$ cat config.mk
export PLATFORM = asap7
export DESIGN_NAME = coord_cmd_sequencer_flat
export DESIGN_NICKNAME = d
export VERILOG_FILES = /design/src/rtl/coord_cmd_sequencer_if.sv /design/src/rtl/coord_cmd_sequencer.sv /design/src/flat_wrapper.sv
export SDC_FILE = /design/constraint.sdc
export NUM_CORES = 1
export LEC_CHECK = 0
export BUFFER_PORTS_ARGS = -buffer_cell BUFx2_ASAP7_75t_R
export CORE_ASPECT_RATIO = 1.75
export CORE_MARGIN = 1
export CORE_UTILIZATION = 30
export CORNER = BC
export DETAILED_ROUTE_END_ITERATION = 16
export GPL_TIMING_DRIVEN = 1
export PLACE_DENSITY = 0.61
export SYNTH_ARGS = -nofsm -noshare
export SYNTH_HDL_FRONTEND = slang
export SYNTH_SLANG_ARGS = --single-unit
export TNS_END_PERCENT = 50
$ cat constraint.sdc
# times in ps, capacitances in fF
create_clock -name clk -period 710 [get_ports clk]
set_clock_uncertainty 5 [all_clocks]
set_input_delay 213 -clock clk [delete_from_list [all_inputs] [get_ports clk]]
set_output_delay 213 -clock clk [all_outputs]
set_load 5 [all_outputs]
$ cat src/rtl/coord_cmd_sequencer_if.sv
// Parameter-set request channel into the coordinate command sequencer:
// valid/ready handshake plus the field-write payload.
interface coord_cmd_sequencer_if;
  logic        req_valid;
  logic        req_ready;
  logic [5:0]  req_mask;
  logic        req_sync;
  logic [12:0] req_x_left;
  logic [12:0] req_y_top;
  logic [9:0]  req_x_inc_col;
  logic [9:0]  req_y_inc_col;
  logic [7:0]  req_x_inc_row;
  logic [7:0]  req_y_inc_row;

  modport master (
    output req_valid, req_mask, req_sync, req_x_left, req_y_top,
           req_x_inc_col, req_y_inc_col, req_x_inc_row, req_y_inc_row,
    input  req_ready
  );

  modport slave (
    input  req_valid, req_mask, req_sync, req_x_left, req_y_top,
           req_x_inc_col, req_y_inc_col, req_x_inc_row, req_y_inc_row,
    output req_ready
  );
endinterface

$ cat src/rtl/coord_cmd_sequencer.sv
// Turns a masked parameter-set request into a stream of SET_* commands
// for the coordinate controller, optionally aligned to a frame start.
//   state      | meaning
//   IDLE       | accepting requests, DEMO/NONE per demo_en
//   WAIT_FRAME | request captured, holding until next_frame
//   ISSUE      | one SET_* per cycle for each set mask bit
//   DONE       | one-cycle completion pulse
module coord_cmd_sequencer #(
  parameter int BITS = 16
) (
  input  logic                  clk,
  input  logic                  rst,
  coord_cmd_sequencer_if.slave  req,
  input  logic                  demo_en,
  input  logic                  next_frame,
  output logic [2:0]            ctrl,
  output logic [12:0]           value,
  output logic                  busy,
  output logic                  done
);
  if (BITS < 13) begin : g_bits_chk
    $error("coord_cmd_sequencer: BITS must be at least 13");
  end

  localparam logic [2:0] CMD_DEMO      = 3'b000;
  localparam logic [2:0] CMD_SET_LEFT  = 3'b001;
  localparam logic [2:0] CMD_SET_TOP   = 3'b010;
  localparam logic [2:0] CMD_NONE      = 3'b011;
  localparam logic [2:0] CMD_INC_COL_X = 3'b100;
  localparam logic [2:0] CMD_INC_COL_Y = 3'b101;
  localparam logic [2:0] CMD_INC_ROW_X = 3'b110;
  localparam logic [2:0] CMD_INC_ROW_Y = 3'b111;

  typedef enum logic [1:0] {S_IDLE, S_WAIT_FRAME, S_ISSUE, S_DONE} state_e;

  state_e      state_q, state_d;
  logic [2:0]  idx_q, idx_d;
  logic [2:0]  ctrl_q, ctrl_d;
  logic [12:0] value_q, value_d;

  logic [5:0]  mask_q;
  logic [12:0] left_q, top_q;
  logic [9:0]  xcol_q, ycol_q;
  logic [7:0]  xrow_q, yrow_q;

  logic        hs;
  logic [5:0]  mask_src;
  logic [12:0] left_src, top_src;
  logic [9:0]  xcol_src, ycol_src;
  logic [7:0]  xrow_src, yrow_src;
  logic [2:0]  start;
  logic        found;
  logic [2:0]  sel;
  logic [2:0]  cmd_code;
  logic [12:0] cmd_val;

  assign hs          = req.req_valid && (state_q == S_IDLE);
  assign req.req_ready = (state_q == S_IDLE);
  assign ctrl        = ctrl_q;
  assign value       = value_q;
  assign busy        = (state_q == S_WAIT_FRAME) || (state_q == S_ISSUE);
  assign done        = (state_q == S_DONE);

  // The first command goes out on the handshake edge itself, so it is
  // picked from the live request rather than the not-yet-loaded shadows.
  always_comb begin
    mask_src = hs ? req.req_mask      : mask_q;
    left_src = hs ? req.req_x_left    : left_q;
    top_src  = hs ? req.req_y_top     : top_q;
    xcol_src = hs ? req.req_x_inc_col : xcol_q;
    ycol_src = hs ? req.req_y_inc_col : ycol_q;
    xrow_src = hs ? req.req_x_inc_row : xrow_q;
    yrow_src = hs ? req.req_y_inc_row : yrow_q;
    start    = hs ? 3'd0 : idx_q;
    found    = 1'b0;
    sel      = 3'd0;
    for (int i = 0; i < 6; i++) begin
      if (!found && (i >= int'(start)) && mask_src[3'(i)]) begin
        found = 1'b1;
        sel   = 3'(i);
      end
    end
  end

  always_comb begin
    cmd_code = CMD_NONE;
    cmd_val  = '0;
    case (sel)
      3'd0: begin cmd_code = CMD_SET_LEFT;  cmd_val = left_src;           end
      3'd1: begin cmd_code = CMD_SET_TOP;   cmd_val = top_src;            end
      3'd2: begin cmd_code = CMD_INC_COL_X; cmd_val = {3'b000, xcol_src}; end
      3'd3: begin cmd_code = CMD_INC_COL_Y; cmd_val = {3'b000, ycol_src}; end
      3'd4: begin cmd_code = CMD_INC_ROW_X; cmd_val = {5'b0, xrow_src};   end
      3'd5: begin cmd_code = CMD_INC_ROW_Y; cmd_val = {5'b0, yrow_src};   end
      default: ;
    endcase
  end

  always_comb begin
    state_d = state_q;
    idx_d   = idx_q;
    ctrl_d  = CMD_NONE;
    value_d = '0;
    unique case (state_q)
      S_IDLE: begin
        if (demo_en) ctrl_d = CMD_DEMO;
        if (hs) begin
          ctrl_d = CMD_NONE;
          idx_d  = '0;
          if (req.req_sync) begin
            state_d = S_WAIT_FRAME;
          end else begin
            state_d = S_ISSUE;
            if (found) begin
              ctrl_d  = cmd_code;
              value_d = cmd_val;
              idx_d   = sel + 3'd1;
            end
          end
        end
      end
      S_WAIT_FRAME: begin
        if (next_frame) begin
          if (found) begin
            state_d = S_ISSUE;
            ctrl_d  = cmd_code;
            value_d = cmd_val;
            idx_d   = sel + 3'd1;
          end else begin
            state_d = S_DONE;
          end
        end
      end
      S_ISSUE: begin
        // A frame strobe steals this slot; the index holds so nothing is lost.
        if (!next_frame) begin
          if (found) begin
            ctrl_d  = cmd_code;
            value_d = cmd_val;
            idx_d   = sel + 3'd1;
          end else begin
            state_d = S_DONE;
          end
        end
      end
      S_DONE: begin
        state_d = S_IDLE;
        idx_d   = '0;
        if (demo_en) ctrl_d = CMD_DEMO;
      end
      default: state_d = S_IDLE;
    endcase
  end

  always_ff @(posedge clk) begin
    if (rst) begin
      state_q <= S_IDLE;
      idx_q   <= '0;
      ctrl_q  <= CMD_NONE;
      value_q <= '0;
      mask_q  <= '0;
      left_q  <= '0;
      top_q   <= '0;
      xcol_q  <= '0;
      ycol_q  <= '0;
      xrow_q  <= '0;
      yrow_q  <= '0;
    end else begin
      state_q <= state_d;
      idx_q   <= idx_d;
      ctrl_q  <= ctrl_d;
      value_q <= value_d;
      if (hs) begin
        mask_q <= req.req_mask;
        left_q <= req.req_x_left;
        top_q  <= req.req_y_top;
        xcol_q <= req.req_x_inc_col;
        ycol_q <= req.req_y_inc_col;
        xrow_q <= req.req_x_inc_row;
        yrow_q <= req.req_y_inc_row;
      end
    end
  end
endmodule

$ cat src/flat_wrapper.sv
// flat-port wrapper written by rule: the top's interface ports become plain ports
module coord_cmd_sequencer_flat 
#(
  parameter int BITS = 16
)
  (clk, rst, demo_en, next_frame, ctrl, value, busy, done, req_req_valid, req_req_mask, req_req_sync, req_req_x_left, req_req_y_top, req_req_x_inc_col, req_req_y_inc_col, req_req_x_inc_row, req_req_y_inc_row, req_req_ready);
  coord_cmd_sequencer_if req_i ();
  input  logic clk;
  input  logic rst;
  input  logic demo_en;
  input  logic next_frame;
  output logic [2:0] ctrl;
  output logic [12:0] value;
  output logic busy;
  output logic done;
  input wire logic [$bits(req_i.req_valid)-1:0] req_req_valid;
  input wire logic [$bits(req_i.req_mask)-1:0] req_req_mask;
  input wire logic [$bits(req_i.req_sync)-1:0] req_req_sync;
  input wire logic [$bits(req_i.req_x_left)-1:0] req_req_x_left;
  input wire logic [$bits(req_i.req_y_top)-1:0] req_req_y_top;
  input wire logic [$bits(req_i.req_x_inc_col)-1:0] req_req_x_inc_col;
  input wire logic [$bits(req_i.req_y_inc_col)-1:0] req_req_y_inc_col;
  input wire logic [$bits(req_i.req_x_inc_row)-1:0] req_req_x_inc_row;
  input wire logic [$bits(req_i.req_y_inc_row)-1:0] req_req_y_inc_row;
  output wire logic [$bits(req_i.req_ready)-1:0] req_req_ready;
  assign req_i.req_valid = req_req_valid;
  assign req_i.req_mask = req_req_mask;
  assign req_i.req_sync = req_req_sync;
  assign req_i.req_x_left = req_req_x_left;
  assign req_i.req_y_top = req_req_y_top;
  assign req_i.req_x_inc_col = req_req_x_inc_col;
  assign req_i.req_y_inc_col = req_req_y_inc_col;
  assign req_i.req_x_inc_row = req_req_x_inc_row;
  assign req_i.req_y_inc_row = req_req_y_inc_row;
  assign req_req_ready = req_i.req_ready;
  coord_cmd_sequencer #(.BITS(BITS)) u_core (.clk(clk), .rst(rst), .req(req_i), .demo_en(demo_en), .next_frame(next_frame), .ctrl(ctrl), .value(value), .busy(busy), .done(done));
endmodule
Word level (Yosys, flattened, before mapping) --
Cells that the tools add are included.
Word-level totals: bits in registers 87, input bits 74, output and inout port bits 19, logic and storage cells 88
Cells by class: add/sub/neg operators 1, order comparisons 4, eq/ne operators 12, mux-type cells 44, reductions and logical operators 16
Operator list (count):
- $mux 13 | 7
- $pmux 13 s6 | 1
- $pmux 13 s3 | 1
- $mux 3 | 12
- $pmux 3 s4 | 2
- $mux 10 | 2
- $pmux 3 s6 | 1
- $mux 2 | 8
- $mux 8 | 2
- $eq 2x2->1 const B | 4
- $logic_and 1x1->1 | 8
- $pmux 2 s4 | 1
- $eq 2x3->1 const B | 2
- $ge 1x3->1 const A | 2
- $ge 2x3->1 const A | 2
- $mux 1 | 6
- $ne 2x2->1 const B | 3
- $eq 2x1->1 const B | 2
- $mux 4 | 1
- $reduce_and 4->1 | 1
- $add 2x1->3 const B | 1
- $logic_not 1->1 | 3
- $logic_not 3->1 | 1
- $reduce_and 3->1 | 1
- other kinds (3) | 3

Longest topological paths before layout --
Gate-level depths: netlist of run 1.
depth in word-level cells 24, mapped depth 9, depth with buffers taken out 6

Worst setup path before layout of run 1 --
No wires, ideal clock.
path kind input -> register, start in req_req_valid, end reg u_core.value_q[7] (netlist: u_core.value[7]), setup time 15.1 ps, arrival time 362.7 ps, required time 689.9 ps, slack 327.2 ps, stages on the path 8, path buffers 2, cell sequence AND3x1 BUFx3 AO21x2 AND4x2 BUFx3 OA211x2 AO221x1 OA21x2
On the way: word-level cells in the longest chain between the ends 23, elaborated cells between the ends (all ways) 43, classes of those cells order compare: 4; eq/ne: 5; mux: 22; reduce/logical: 12
RTL lines:
- start, declared | line flat_wrapper.sv:16 | input wire logic [$bits(req_i.req_valid)-1:0] req_req_valid;
- $logic_and 1x1->1 (*) | line coord_cmd_sequencer.sv:57 | assign hs = req.req_valid && (state_q == S_IDLE);
- $mux 3 | line coord_cmd_sequencer.sv:74 | start = hs ? 3'd0 : idx_q;
- $ge 1x3->1 | line coord_cmd_sequencer.sv:78 | if (!found && (i >= int'(start)) && mask_src[3'(i)]) begin
- $logic_and 1x1->1 | line coord_cmd_sequencer.sv:78
- $mux 1 | line coord_cmd_sequencer.sv:78
- $logic_not 1->1 | line coord_cmd_sequencer.sv:78
- $logic_and 1x1->1 (2 in series) | line coord_cmd_sequencer.sv:78
- $mux 1 | line coord_cmd_sequencer.sv:78
- [5 not listed]
- $logic_and 1x1->1 (2 in series) | line coord_cmd_sequencer.sv:78
- $mux 2 | line coord_cmd_sequencer.sv:78
- $eq 2x3->1 (tied with other cells) | line coord_cmd_sequencer.sv:88 | case (sel)
- $pmux 13 s6 | line coord_cmd_sequencer.sv:88
- $mux 13 | line coord_cmd_sequencer.sv:114, coord_cmd_sequencer.sv:124, coord_cmd_sequencer.sv:137
- $mux 13 | line coord_cmd_sequencer.sv:110 | if (req.req_sync) begin
- $mux 13 | line coord_cmd_sequencer.sv:107 | if (hs) begin
- $pmux 13 s3 (*) | line coord_cmd_sequencer.sv:104 | unique case (state_q)
- end signal, assigned | line coord_cmd_sequencer.sv:172 | value_q <= value_d;
- end, declared | line coord_cmd_sequencer.sv:39 | logic [12:0] value_q, value_d;
Mark *: on every way between the ends. The rest lies on a longest branch, timed or not. A chain may end at the register's enable or synchronous reset.

Final worst setup path of run 1 --
start in req_req_valid, end reg u_core.value_q[9] (netlist: u_core.value[9])
Same word-level chain as after synthesis.

==> results.cfg, run 1 <==
[finish]
fin_area_um2 = 58.58
nFillCells = 777
stdcell_count = 546
layout_common_cells = OA211x2 (74), BUFx2 (74), DFFHQNx1 (71)
final_core_util_pct = 36.41
antenna_cells_inserted = 0
areaGrowthSynthToFinish_pct = 19.55
final_nets = 492
drive_gt1_share_pct = 50.47

[cts]
cts_tree = built
path_clk_slew_ps = 18
clock-root-buffer = BUFx4
clock_path_buffers = 2
cts_sinks = 71
clk_latency_ps = 47
cts_resized = 0
cts_setup_buffers = 0
htreeDepth = 3
numCtsBuffers = 9
cts_hold_buf = 0

[worst_hold_path]
hold_class = flip-flop to flip-flop

[logic_synthesis]
syn_area_um2 = 49.00
synth-seq-cells = 71
synth.avg_cell_area_um2 = 0.1361
netlist_instances = 360
ys.flop_type = DFFHQNx1
synth-simple-area-share_pct = 17.67
synth_nets = 434
seq_area_frac_synth_pct = 42.25
ys_types = 31
synth-async-reset-ratio_pct = 0
synth_fa_ha_area_share_pct = 0
synthXorXnorAreaFrac_pct = 0.3273
ys_warn_count = 1
synth_compound_area_share_pct = 32.40
synth_comb_area_leader = compound AO/OA/AOI/OAI gates

[drt]
wire_per_inst_um = 2.037
dr.pass1.iters = 6
vias = 3523
drc = 0
ant_nets = 0
drtIter0Drc = 87
wirelength_mm = 1.112
vias_per_cell = 6.452

[setup_path]
reg2regPathDepth = 6
startpoint = req_req_valid
worstSetupStartpointType = primary input
reg2reg_to = u_core.value[9]
crit_fanout = 66
crit_arrival_ps = 499
r2r-start = u_core.state_q[1]
endpoint = u_core.value[9]
cp.required_ps = 749
critPathKind = primary input to flip-flop
cp-end-kind = flip-flop
r2r_slack_ps = 348

[floorplanning]
core_um2 = 160.9
ios = 93
die_h_um = 18.91
die_w_um = 11.66
start_util_pct = 30.45
die-area_um2 = 220.5
rows = 62

[global_route]
grt_pass1_vias = 3232
track_usage_pct = 6.124
grt_pass1_wl_mm = 1.667
overflow = 0
grt_max_degree = 67

[timing]
min_period_ps = 459.9
rsz0062_at_grt = no
tns_ps = 0
max_freq_mhz = 2174
max_slew_margin_pct = 26.04
worst_slew_pin_slew_ps = 236.7
timing.final.crit_share_pct = 64.78
finalMaxSlewViolations = 0
hold_violations = 0
finalSetupViolCount = 0

[power]
vdd_drop_max_mv = 2.980
p_per_area_mw_per_mm2 = 7885
power.leakage_nw = 35.59

[place]
place_congestion = 0.5256
dp_cells = 531
port_buffers = 74
dpl.hpwl_um = 809
dpl_cell_area_um2 = 55.81

[run_status]
status = finished, final reports clean

[flow_run]
maxCapViolations = 0
==> area by class of cell <==
cell class | instances | area [um^2] | area share (%)
clock buffer | 14 | 2.697 | 4.604
clock inverter | 1 | 0.07290 | 0.1244
multi-input combinational | 231 | 24.70 | 42.16
sequential | 71 | 20.70 | 35.34
tap | 124 | 3.616 | 6.172
timing repair buffer | 75 | 5.482 | 9.358
inverter | 30 | 1.312 | 2.240
==> stage by stage <==
| step | total power, W | setup slack, ps | hold slack, ps |
|---|---|---|---|
| floorplan | 0.0002861 | 327.2 | 42.88 |
| global placement | 0.0003027 | 206.8 | 44.03 |
| global route | 0.0004724 | 245.1 | 46.12 |
| detailed placement | 0.0003037 | 203.2 | 44.25 |
| finish | 0.0004619 | 250.1 | 44.25 |
| CTS | 0.0004633 | 258.8 | 44.32 |
==> cell usage after synthesis, types with 4 or more instances <==
master / instances / area share, %
OAI21x1: 4 / 0.95
OR2x2: 4 / 0.71
NOR2x1: 14 / 2.5
AO221x1: 11 / 3.3
AND2x2: 16 / 2.9
AO21x1: 20 / 3.6
DFFHQNx1: 71 / 42
BUFx2: 23 / 3.4
OA21x2: 19 / 4.0
OA211x2: 74 / 18
NAND2x1: 43 / 7.7
INVx1: 30 / 2.7
==> worst max-delay path: stages <==
cell	delay, ps
BUFx2	19
NAND3x2	62
BUFx3	71
NAND2x1	13
OA211x2	31
AO221x1	25
OA21x2	18
==> how the worst min path moves through the flow <==
| stage | start | end | slack [ps] | depth (start not counted) |
|---|---|---|---|---|
| 6_report | u_core.idx_q[1] | u_core.idx_q[1] | 44 | 2 |
| 5_1_grt | u_core.idx_q[1] | u_core.idx_q[1] | 46 | 2 |
| 4_1_cts | u_core.idx_q[1] | u_core.idx_q[1] | 44 | 2 |
| 3_5_place_dp | u_core.idx_q[1] | u_core.idx_q[1] | 44 | 2 |
| 3_3_place_gp | u_core.idx_q[1] | u_core.idx_q[1] | 44 | 2 |
| 2_1_floorplan | u_core.idx_q[1] | u_core.idx_q[1] | 43 | 2 |
==> power breakdown <==
part	total, W	switching (W)	internal, W
logic	0.000118	0.0000609	0.0000568
registers	0.000181	0.00000801	0.000173
clock network	0.000164	0.0000577	0.000106
total	0.000462	0.000127	0.000335
==> metal layers <==
layer | routed length [um] | GRT usage (%) | vias to the layer above
M1 | - | - | 1405
M2 | 381 | 11.30 | 1885
M3 | 571 | 12.63 | 180
M4 | 78 | 2.223 | 53
M5 | 80 | 3.752 | 0
M6 | 0 | 0 | 0
M7 | 0 | 0 | -
==> flip-flops by register name (all words and copies together) (netlist names), 3 cells and up <==
name and cells:
u_core.left_q 13, u_core.top_q 13, u_core.value 13, u_core.xcol_q 10, u_core.ycol_q 10, u_core.mask_q 4, u_core.ctrl 3, u_core.idx_q 3
==> kinds of logic after synthesis <==
family / count (synthesis)
compound gates: 138
simple gates: 92
flops: 71
buf+inv: 58
xor+xnor: 1
No activity file was read; power rests on OpenSTA's default activity.
==> run 2, diff against run 1 <==
--- a/config.mk
+++ b/config.mk
@@ -12,7 +12,7 @@
 export CORNER = BC
 export DETAILED_ROUTE_END_ITERATION = 16
 export GPL_TIMING_DRIVEN = 1
-export PLACE_DENSITY = 0.61
+export PLACE_DENSITY = 0.63
 export SYNTH_ARGS = -nofsm -noshare
 export SYNTH_HDL_FRONTEND = slang
 export SYNTH_SLANG_ARGS = --single-unit
==> constraint.sdc (replaced) <==
# times in ps, capacitances in fF
create_clock -name clk -period 390 [get_ports clk]
set_clock_uncertainty 5 [all_clocks]
set_input_delay 117 -clock clk [delete_from_list [all_inputs] [get_ports clk]]
set_output_delay 117 -clock clk [all_outputs]
set_load 5 [all_outputs]
==> run 2 against run 1 <==
Effect of this change:
- sequential share of layout area rose by 0.38 points
- non-clock buffer count rose by 5
- via count rose by 1.2%
- global-route usage barely moved
- cell count rose by 1.1%
- routed wire length fell by 0.27%
- power rose by 60%
- first-iteration DRC count fell by 21%
- combinational power rose by 82%
- cell area fell by 1.1%
- die area did not move
- worst setup slack got worse by 170 ps
==> results.cfg, run 2 (synthesis results as in run 1) <==
[floorplanning]
die_w_um = 11.66
start_util_pct = 30.45
die_h_um = 18.91
die-area_um2 = 220.5
rows = 62
core_um2 = 160.9
ios = 93

[global_route]
grt_pass1_wl_mm = 1.687
grt_pass1_vias = 3397
track_usage_pct = 6.125
overflow = 0
grt_max_degree = 57

[cts]
cts_sinks = 71
cts_hold_buf = 0
clock-root-buffer = BUFx4
path_clk_slew_ps = 17
clk_latency_ps = 47
htreeDepth = 3
numCtsBuffers = 9
cts_resized = 0
cts_setup_buffers = 0
cts_tree = built
clock_path_buffers = 2

[worst_hold_path]
holdPathStages = 2
hold_class = flip-flop to flip-flop

[setup_path]
cp-end-kind = output pin
crit_family = flip-flops
reg2regPathDepth = 6
cp.depth = 2
worstSetupStartpointType = flip-flop
cp_cell_sequence = XOR2x2 -> BUFx2
r2r_slack_ps = 99
crit_arrival_ps = 183
cp.required_ps = 268
crit_path_max_incr_delay_ps = 75
crit_fanout = 13
cp_num_buf_inv = 1
critPathKind = flip-flop to output pin
slowest_stage = DFFHQNx1

[drt]
drtIter0Drc = 69
wirelength_mm = 1.109
dr_wl_m3_um = 544
wl_m4_um = 88
vias_per_cell = 6.458
ant_nets = 0
vias = 3565
dr.pass1.iters = 4
drc = 0
wl_m2_um = 394
wire_per_inst_um = 2.009

[run_status]
status = finished, final reports clean

[power]
combPwrFrac_pct = 29.1
p_seq_share_pct = 44.6
power.leakage_nw = 34.70
p_int_w = 0.0005080
vdd_drop_max_mv = 2.549
p_sw_share_pct = 31.21
p_switching_w = 0.0002305
power_frac_clock_pct = 26.3
p_per_area_mw_per_mm2 = 12740

[place]
dpl_cell_area_um2 = 56.25
dpl.hpwl_um = 819.4
place_congestion = 0.5349
port_buffers = 74

[timing]
tns_ps = 0
max_slew_margin_pct = 54.51
max_freq_mhz = 3276
rsz0062_at_grt = no
hold_violations = 0
worst_slew_pin_slew_ps = 145.6
timing.final.crit_share_pct = 78.27
min_period_ps = 305.2
finalSetupViolCount = 0
finalMaxSlewViolations = 0
holdWs_ps = 46.88

[finish]
drive_gt1_share_pct = 51.17
fin_area_um2 = 57.96
areaGrowthSynthToFinish_pct = 18.27
final_nets = 497
layout_common_cells = OA211x2 (74), BUFx2 (74), DFFHQNx1 (71)
antenna_cells_inserted = 0
nFillCells = 807

[flow_run]
maxCapViolations = 0
-- run 2: cell types whose count changed in the layout (fill, tap and decap cells not counted), sizes merged --
cell,delta
BUF,+3
INV,+3
-- run 2: final timing paths --
kind / from / endpoint
worst max-delay path: u_core.state_q[1] / busy
worst min-delay path: u_core.idx_q[1] / u_core.idx_q[1]
worst max register to register: u_core.state_q[1] / u_core.value[0]
worst min register to register: u_core.idx_q[1] / u_core.idx_q[1]
-- run 2: tightest hold or removal path, cell delays in order (launching register included) --
cell and delay, ps:
DFFHQNx1 41, INVx1 7, AO32x1 16
-- run 2: area by class of cell --
type | instances | area, um^2 | area share [%]
Multi-Input combinational cell | 231 | 24.70 | 42.62
Sequential cell | 71 | 20.70 | 35.72
Timing Repair Buffer | 80 | 5.919 | 10.21
Tap cell | 124 | 3.616 | 6.239
Clock buffer | 12 | 1.385 | 2.390
Inverter | 30 | 1.312 | 2.264
Clock inverter | 4 | 0.3208 | 0.5535
-- run 2: metrics by stage --
stage          util [%]   power, W  worst slack [ps]  cells
2_1_floorplan         -  0.0005209             103.2    360
3_3_place_gp      34.96  0.0005504             39.69    536
3_5_place_dp      34.96  0.0005524             40.67    536
4_1_cts           36.02  0.0007398             84.07    552
5_1_grt           36.02  0.0007572             78.67    552
6_report          36.02  0.0007386             84.76    552
-- run 2: layer usage --
layer	track usage, %	share of wire, %
M7	0	0
M6	0	0
M5	3.679	7.4
M4	2.004	7.9
M3	12.38	49
M2	11.90	36
-- run 2: power groups by stage --
stage,logic [W],clock network [W],registers [W]
after floorplan,0.000185,0,0.000335
after global placement,0.000211,0,0.000339
after detailed placement,0.000213,0,0.000339
after CTS,0.000215,0.000196,0.000329
after global routing,0.000225,0.000203,0.000330
final,0.000215,0.000194,0.000329
==> run 3, diff against run 2 <==
--- a/config.mk
+++ b/config.mk
@@ -12,7 +12,7 @@
 export CORNER = BC
 export DETAILED_ROUTE_END_ITERATION = 16
 export GPL_TIMING_DRIVEN = 1
-export PLACE_DENSITY = 0.63
+export PLACE_DENSITY = 0.61
 export SYNTH_ARGS = -nofsm -noshare
 export SYNTH_HDL_FRONTEND = slang
 export SYNTH_SLANG_ARGS = --single-unit
==> constraint.sdc (replaced) <==
# times in ps, capacitances in fF
create_clock -name clk -period 295 [get_ports clk]
set_clock_uncertainty 5 [all_clocks]
set_input_delay 88.5 -clock clk [delete_from_list [all_inputs] [get_ports clk]]
set_output_delay 88.5 -clock clk [all_outputs]
set_load 5 [all_outputs]
==> run 3 against run 2 <==
Effect of this change:
- routed wire length is essentially flat
- global-route usage is essentially flat
- count of clock-buffer cells in the layout grew 2
- highest routed layer unchanged
- largest cell class unchanged
- sequential power grew 32%
- power grew 46%
==> results.cfg, run 3 (synthesis results as in run 1) <==
[drt]
vias_per_cell = 6.407
drtIter0Drc = 106
wirelength_mm = 1.108
dr.pass1.iters = 3
wire_per_inst_um = 1.979
drc = 0
ant_nets = 0
vias = 3588

[finish]
final_nets = 505
areaGrowthSynthToFinish_pct = 21.72
drive_gt1_share_pct = 52.06
antenna_cells_inserted = 0
nFillCells = 801
layout_common_cells = OA211x2 (74), BUFx2 (74), DFFHQNx1 (71)

[setup_path]
crit_path_max_incr_delay_ps = 66
cp-end-kind = flip-flop
crit_arrival_ps = 311
critPathKind = flip-flop to flip-flop
cp.required_ps = 335
cp_num_buf_inv = 1
slowest_stage = DFFHQNx1
crit_fanout = 85
cp_cell_sequence = NAND3x2 -> BUFx6f -> NAND2x1 -> OA211x2 -> AO221x1 -> OA21x2
crit_family = compound AO/OA/AOI/OAI gates
r2r-start = u_core.state_q[0]
worstSetupStartpointType = flip-flop
startpoint = u_core.state_q[0]

[cts]
cts_resized = 0
cts_tree = built
cts_sinks = 71
cts_hold_buf = 0
htreeDepth = 3
clk_latency_ps = 47
clock_path_buffers = 2
clock-root-buffer = BUFx4
cts_setup_buffers = 0
numCtsBuffers = 9
path_clk_slew_ps = 18

[power]
p_sw_share_pct = 28.63
combPwrFrac_pct = 27.8
p_per_area_mw_per_mm2 = 18020
p_seq_share_pct = 40.3
power.leakage_nw = 36.52
vdd_drop_max_mv = 4.978
p_int_w = 0.0007671
p_switching_w = 0.0003078
power_frac_clock_pct = 31.9

[timing]
timing.final.crit_share_pct = 91.76
holdWs_ps = 44.69
rsz0062_at_grt = no
tns_ps = 0
worst_slew_pin_slew_ps = 138.5
min_period_ps = 270.7
hold_violations = 0
finalMaxSlewViolations = 0
finalSetupViolCount = 0
max_freq_mhz = 3694
max_slew_margin_pct = 56.73

[floorplanning]
ios = 93
die-area_um2 = 220.5
core_um2 = 160.9
rows = 62
start_util_pct = 30.45
die_h_um = 18.91
die_w_um = 11.66

[place]
dpl.hpwl_um = 829.3
port_buffers = 74
place_congestion = 0.5430

[global_route]
grt_max_degree = 86
grt_pass1_wl_mm = 1.701
track_usage_pct = 6.168
grt_pass1_vias = 3380
overflow = 0

[run_status]
status = finished, final reports clean

[worst_hold_path]
min-delay-start = u_core.idx_q[1]
hold_class = flip-flop to flip-flop

[flow_run]
maxCapViolations = 0
run 3: metrics by stage:
stage	std cells	setup slack [ps]	utilization [%]	instance area [um^2]	power [W]
2_1_floorplan	360	36.72	-	49.00	0.0006886
3_3_place_gp	544	2.996	35.57	57.24	0.0007414
3_5_place_dp	544	0.7800	35.57	57.24	0.0007434
4_1_cts	560	22.50	37.07	59.65	0.001079
5_1_grt	560	17.26	37.07	59.65	0.001102
6_report	560	24.31	37.07	59.65	0.001075
run 3: final timing paths:
kind / end / slack, ps / cells after the start
worst max-delay path: u_core.value[5] / 24 / 6
worst min-delay path: u_core.idx_q[1] / 45 / 2
worst min register to register: u_core.idx_q[1] / 45 / 2
worst max register to register: u_core.value[5] / 24 / 6
run 3: cell type report:
class                   instances  area [um^2]  area share [%]
multi-input cells             231        24.70           41.41
flip-flops and latches         71        20.70           34.71
repair buffers                 88        6.911           11.59
well taps                     124        3.616           6.062
clock buffers                  14        2.260           3.789
inverters                      30        1.312           2.200
clock inverters                 2       0.1458          0.2444
run 3: worst reg2reg max path: cells and delay by family, from the launching register on:
| kind | cells | stage delay, ps |
|---|---|---|
| DFF | 1 | 66 |
| and+or+nand+nor | 2 | 87 |
| AOI/OAI and AO/OA | 3 | 75 |
| buffers and inverters | 1 | 36 |
run 3: layer usage:
layer / vias to the layer above / global-route usage [%] / wire length (um)
M3: 186 / 12.85 / 566
M6: 0 / 0 / 0
M4: 55 / 2.095 / 81
M7: - / 0 / 0
M1: 1432 / - / -
M2: 1915 / 11.39 / 372
M5: 0 / 3.770 / 87
run 3: power by group through the flow:
| stage | Combinational, W | Clock, W | Sequential [W] |
|---|---|---|---|
| 6_report | 0.000298 | 0.000343 | 0.000433 |
| 5_1_grt | 0.000312 | 0.000356 | 0.000435 |
| 4_1_cts | 0.000298 | 0.000347 | 0.000434 |
| 3_5_place_dp | 0.000297 | 0 | 0.000447 |
| 3_3_place_gp | 0.000295 | 0 | 0.000447 |
| 2_1_floorplan | 0.000245 | 0 | 0.000443 |
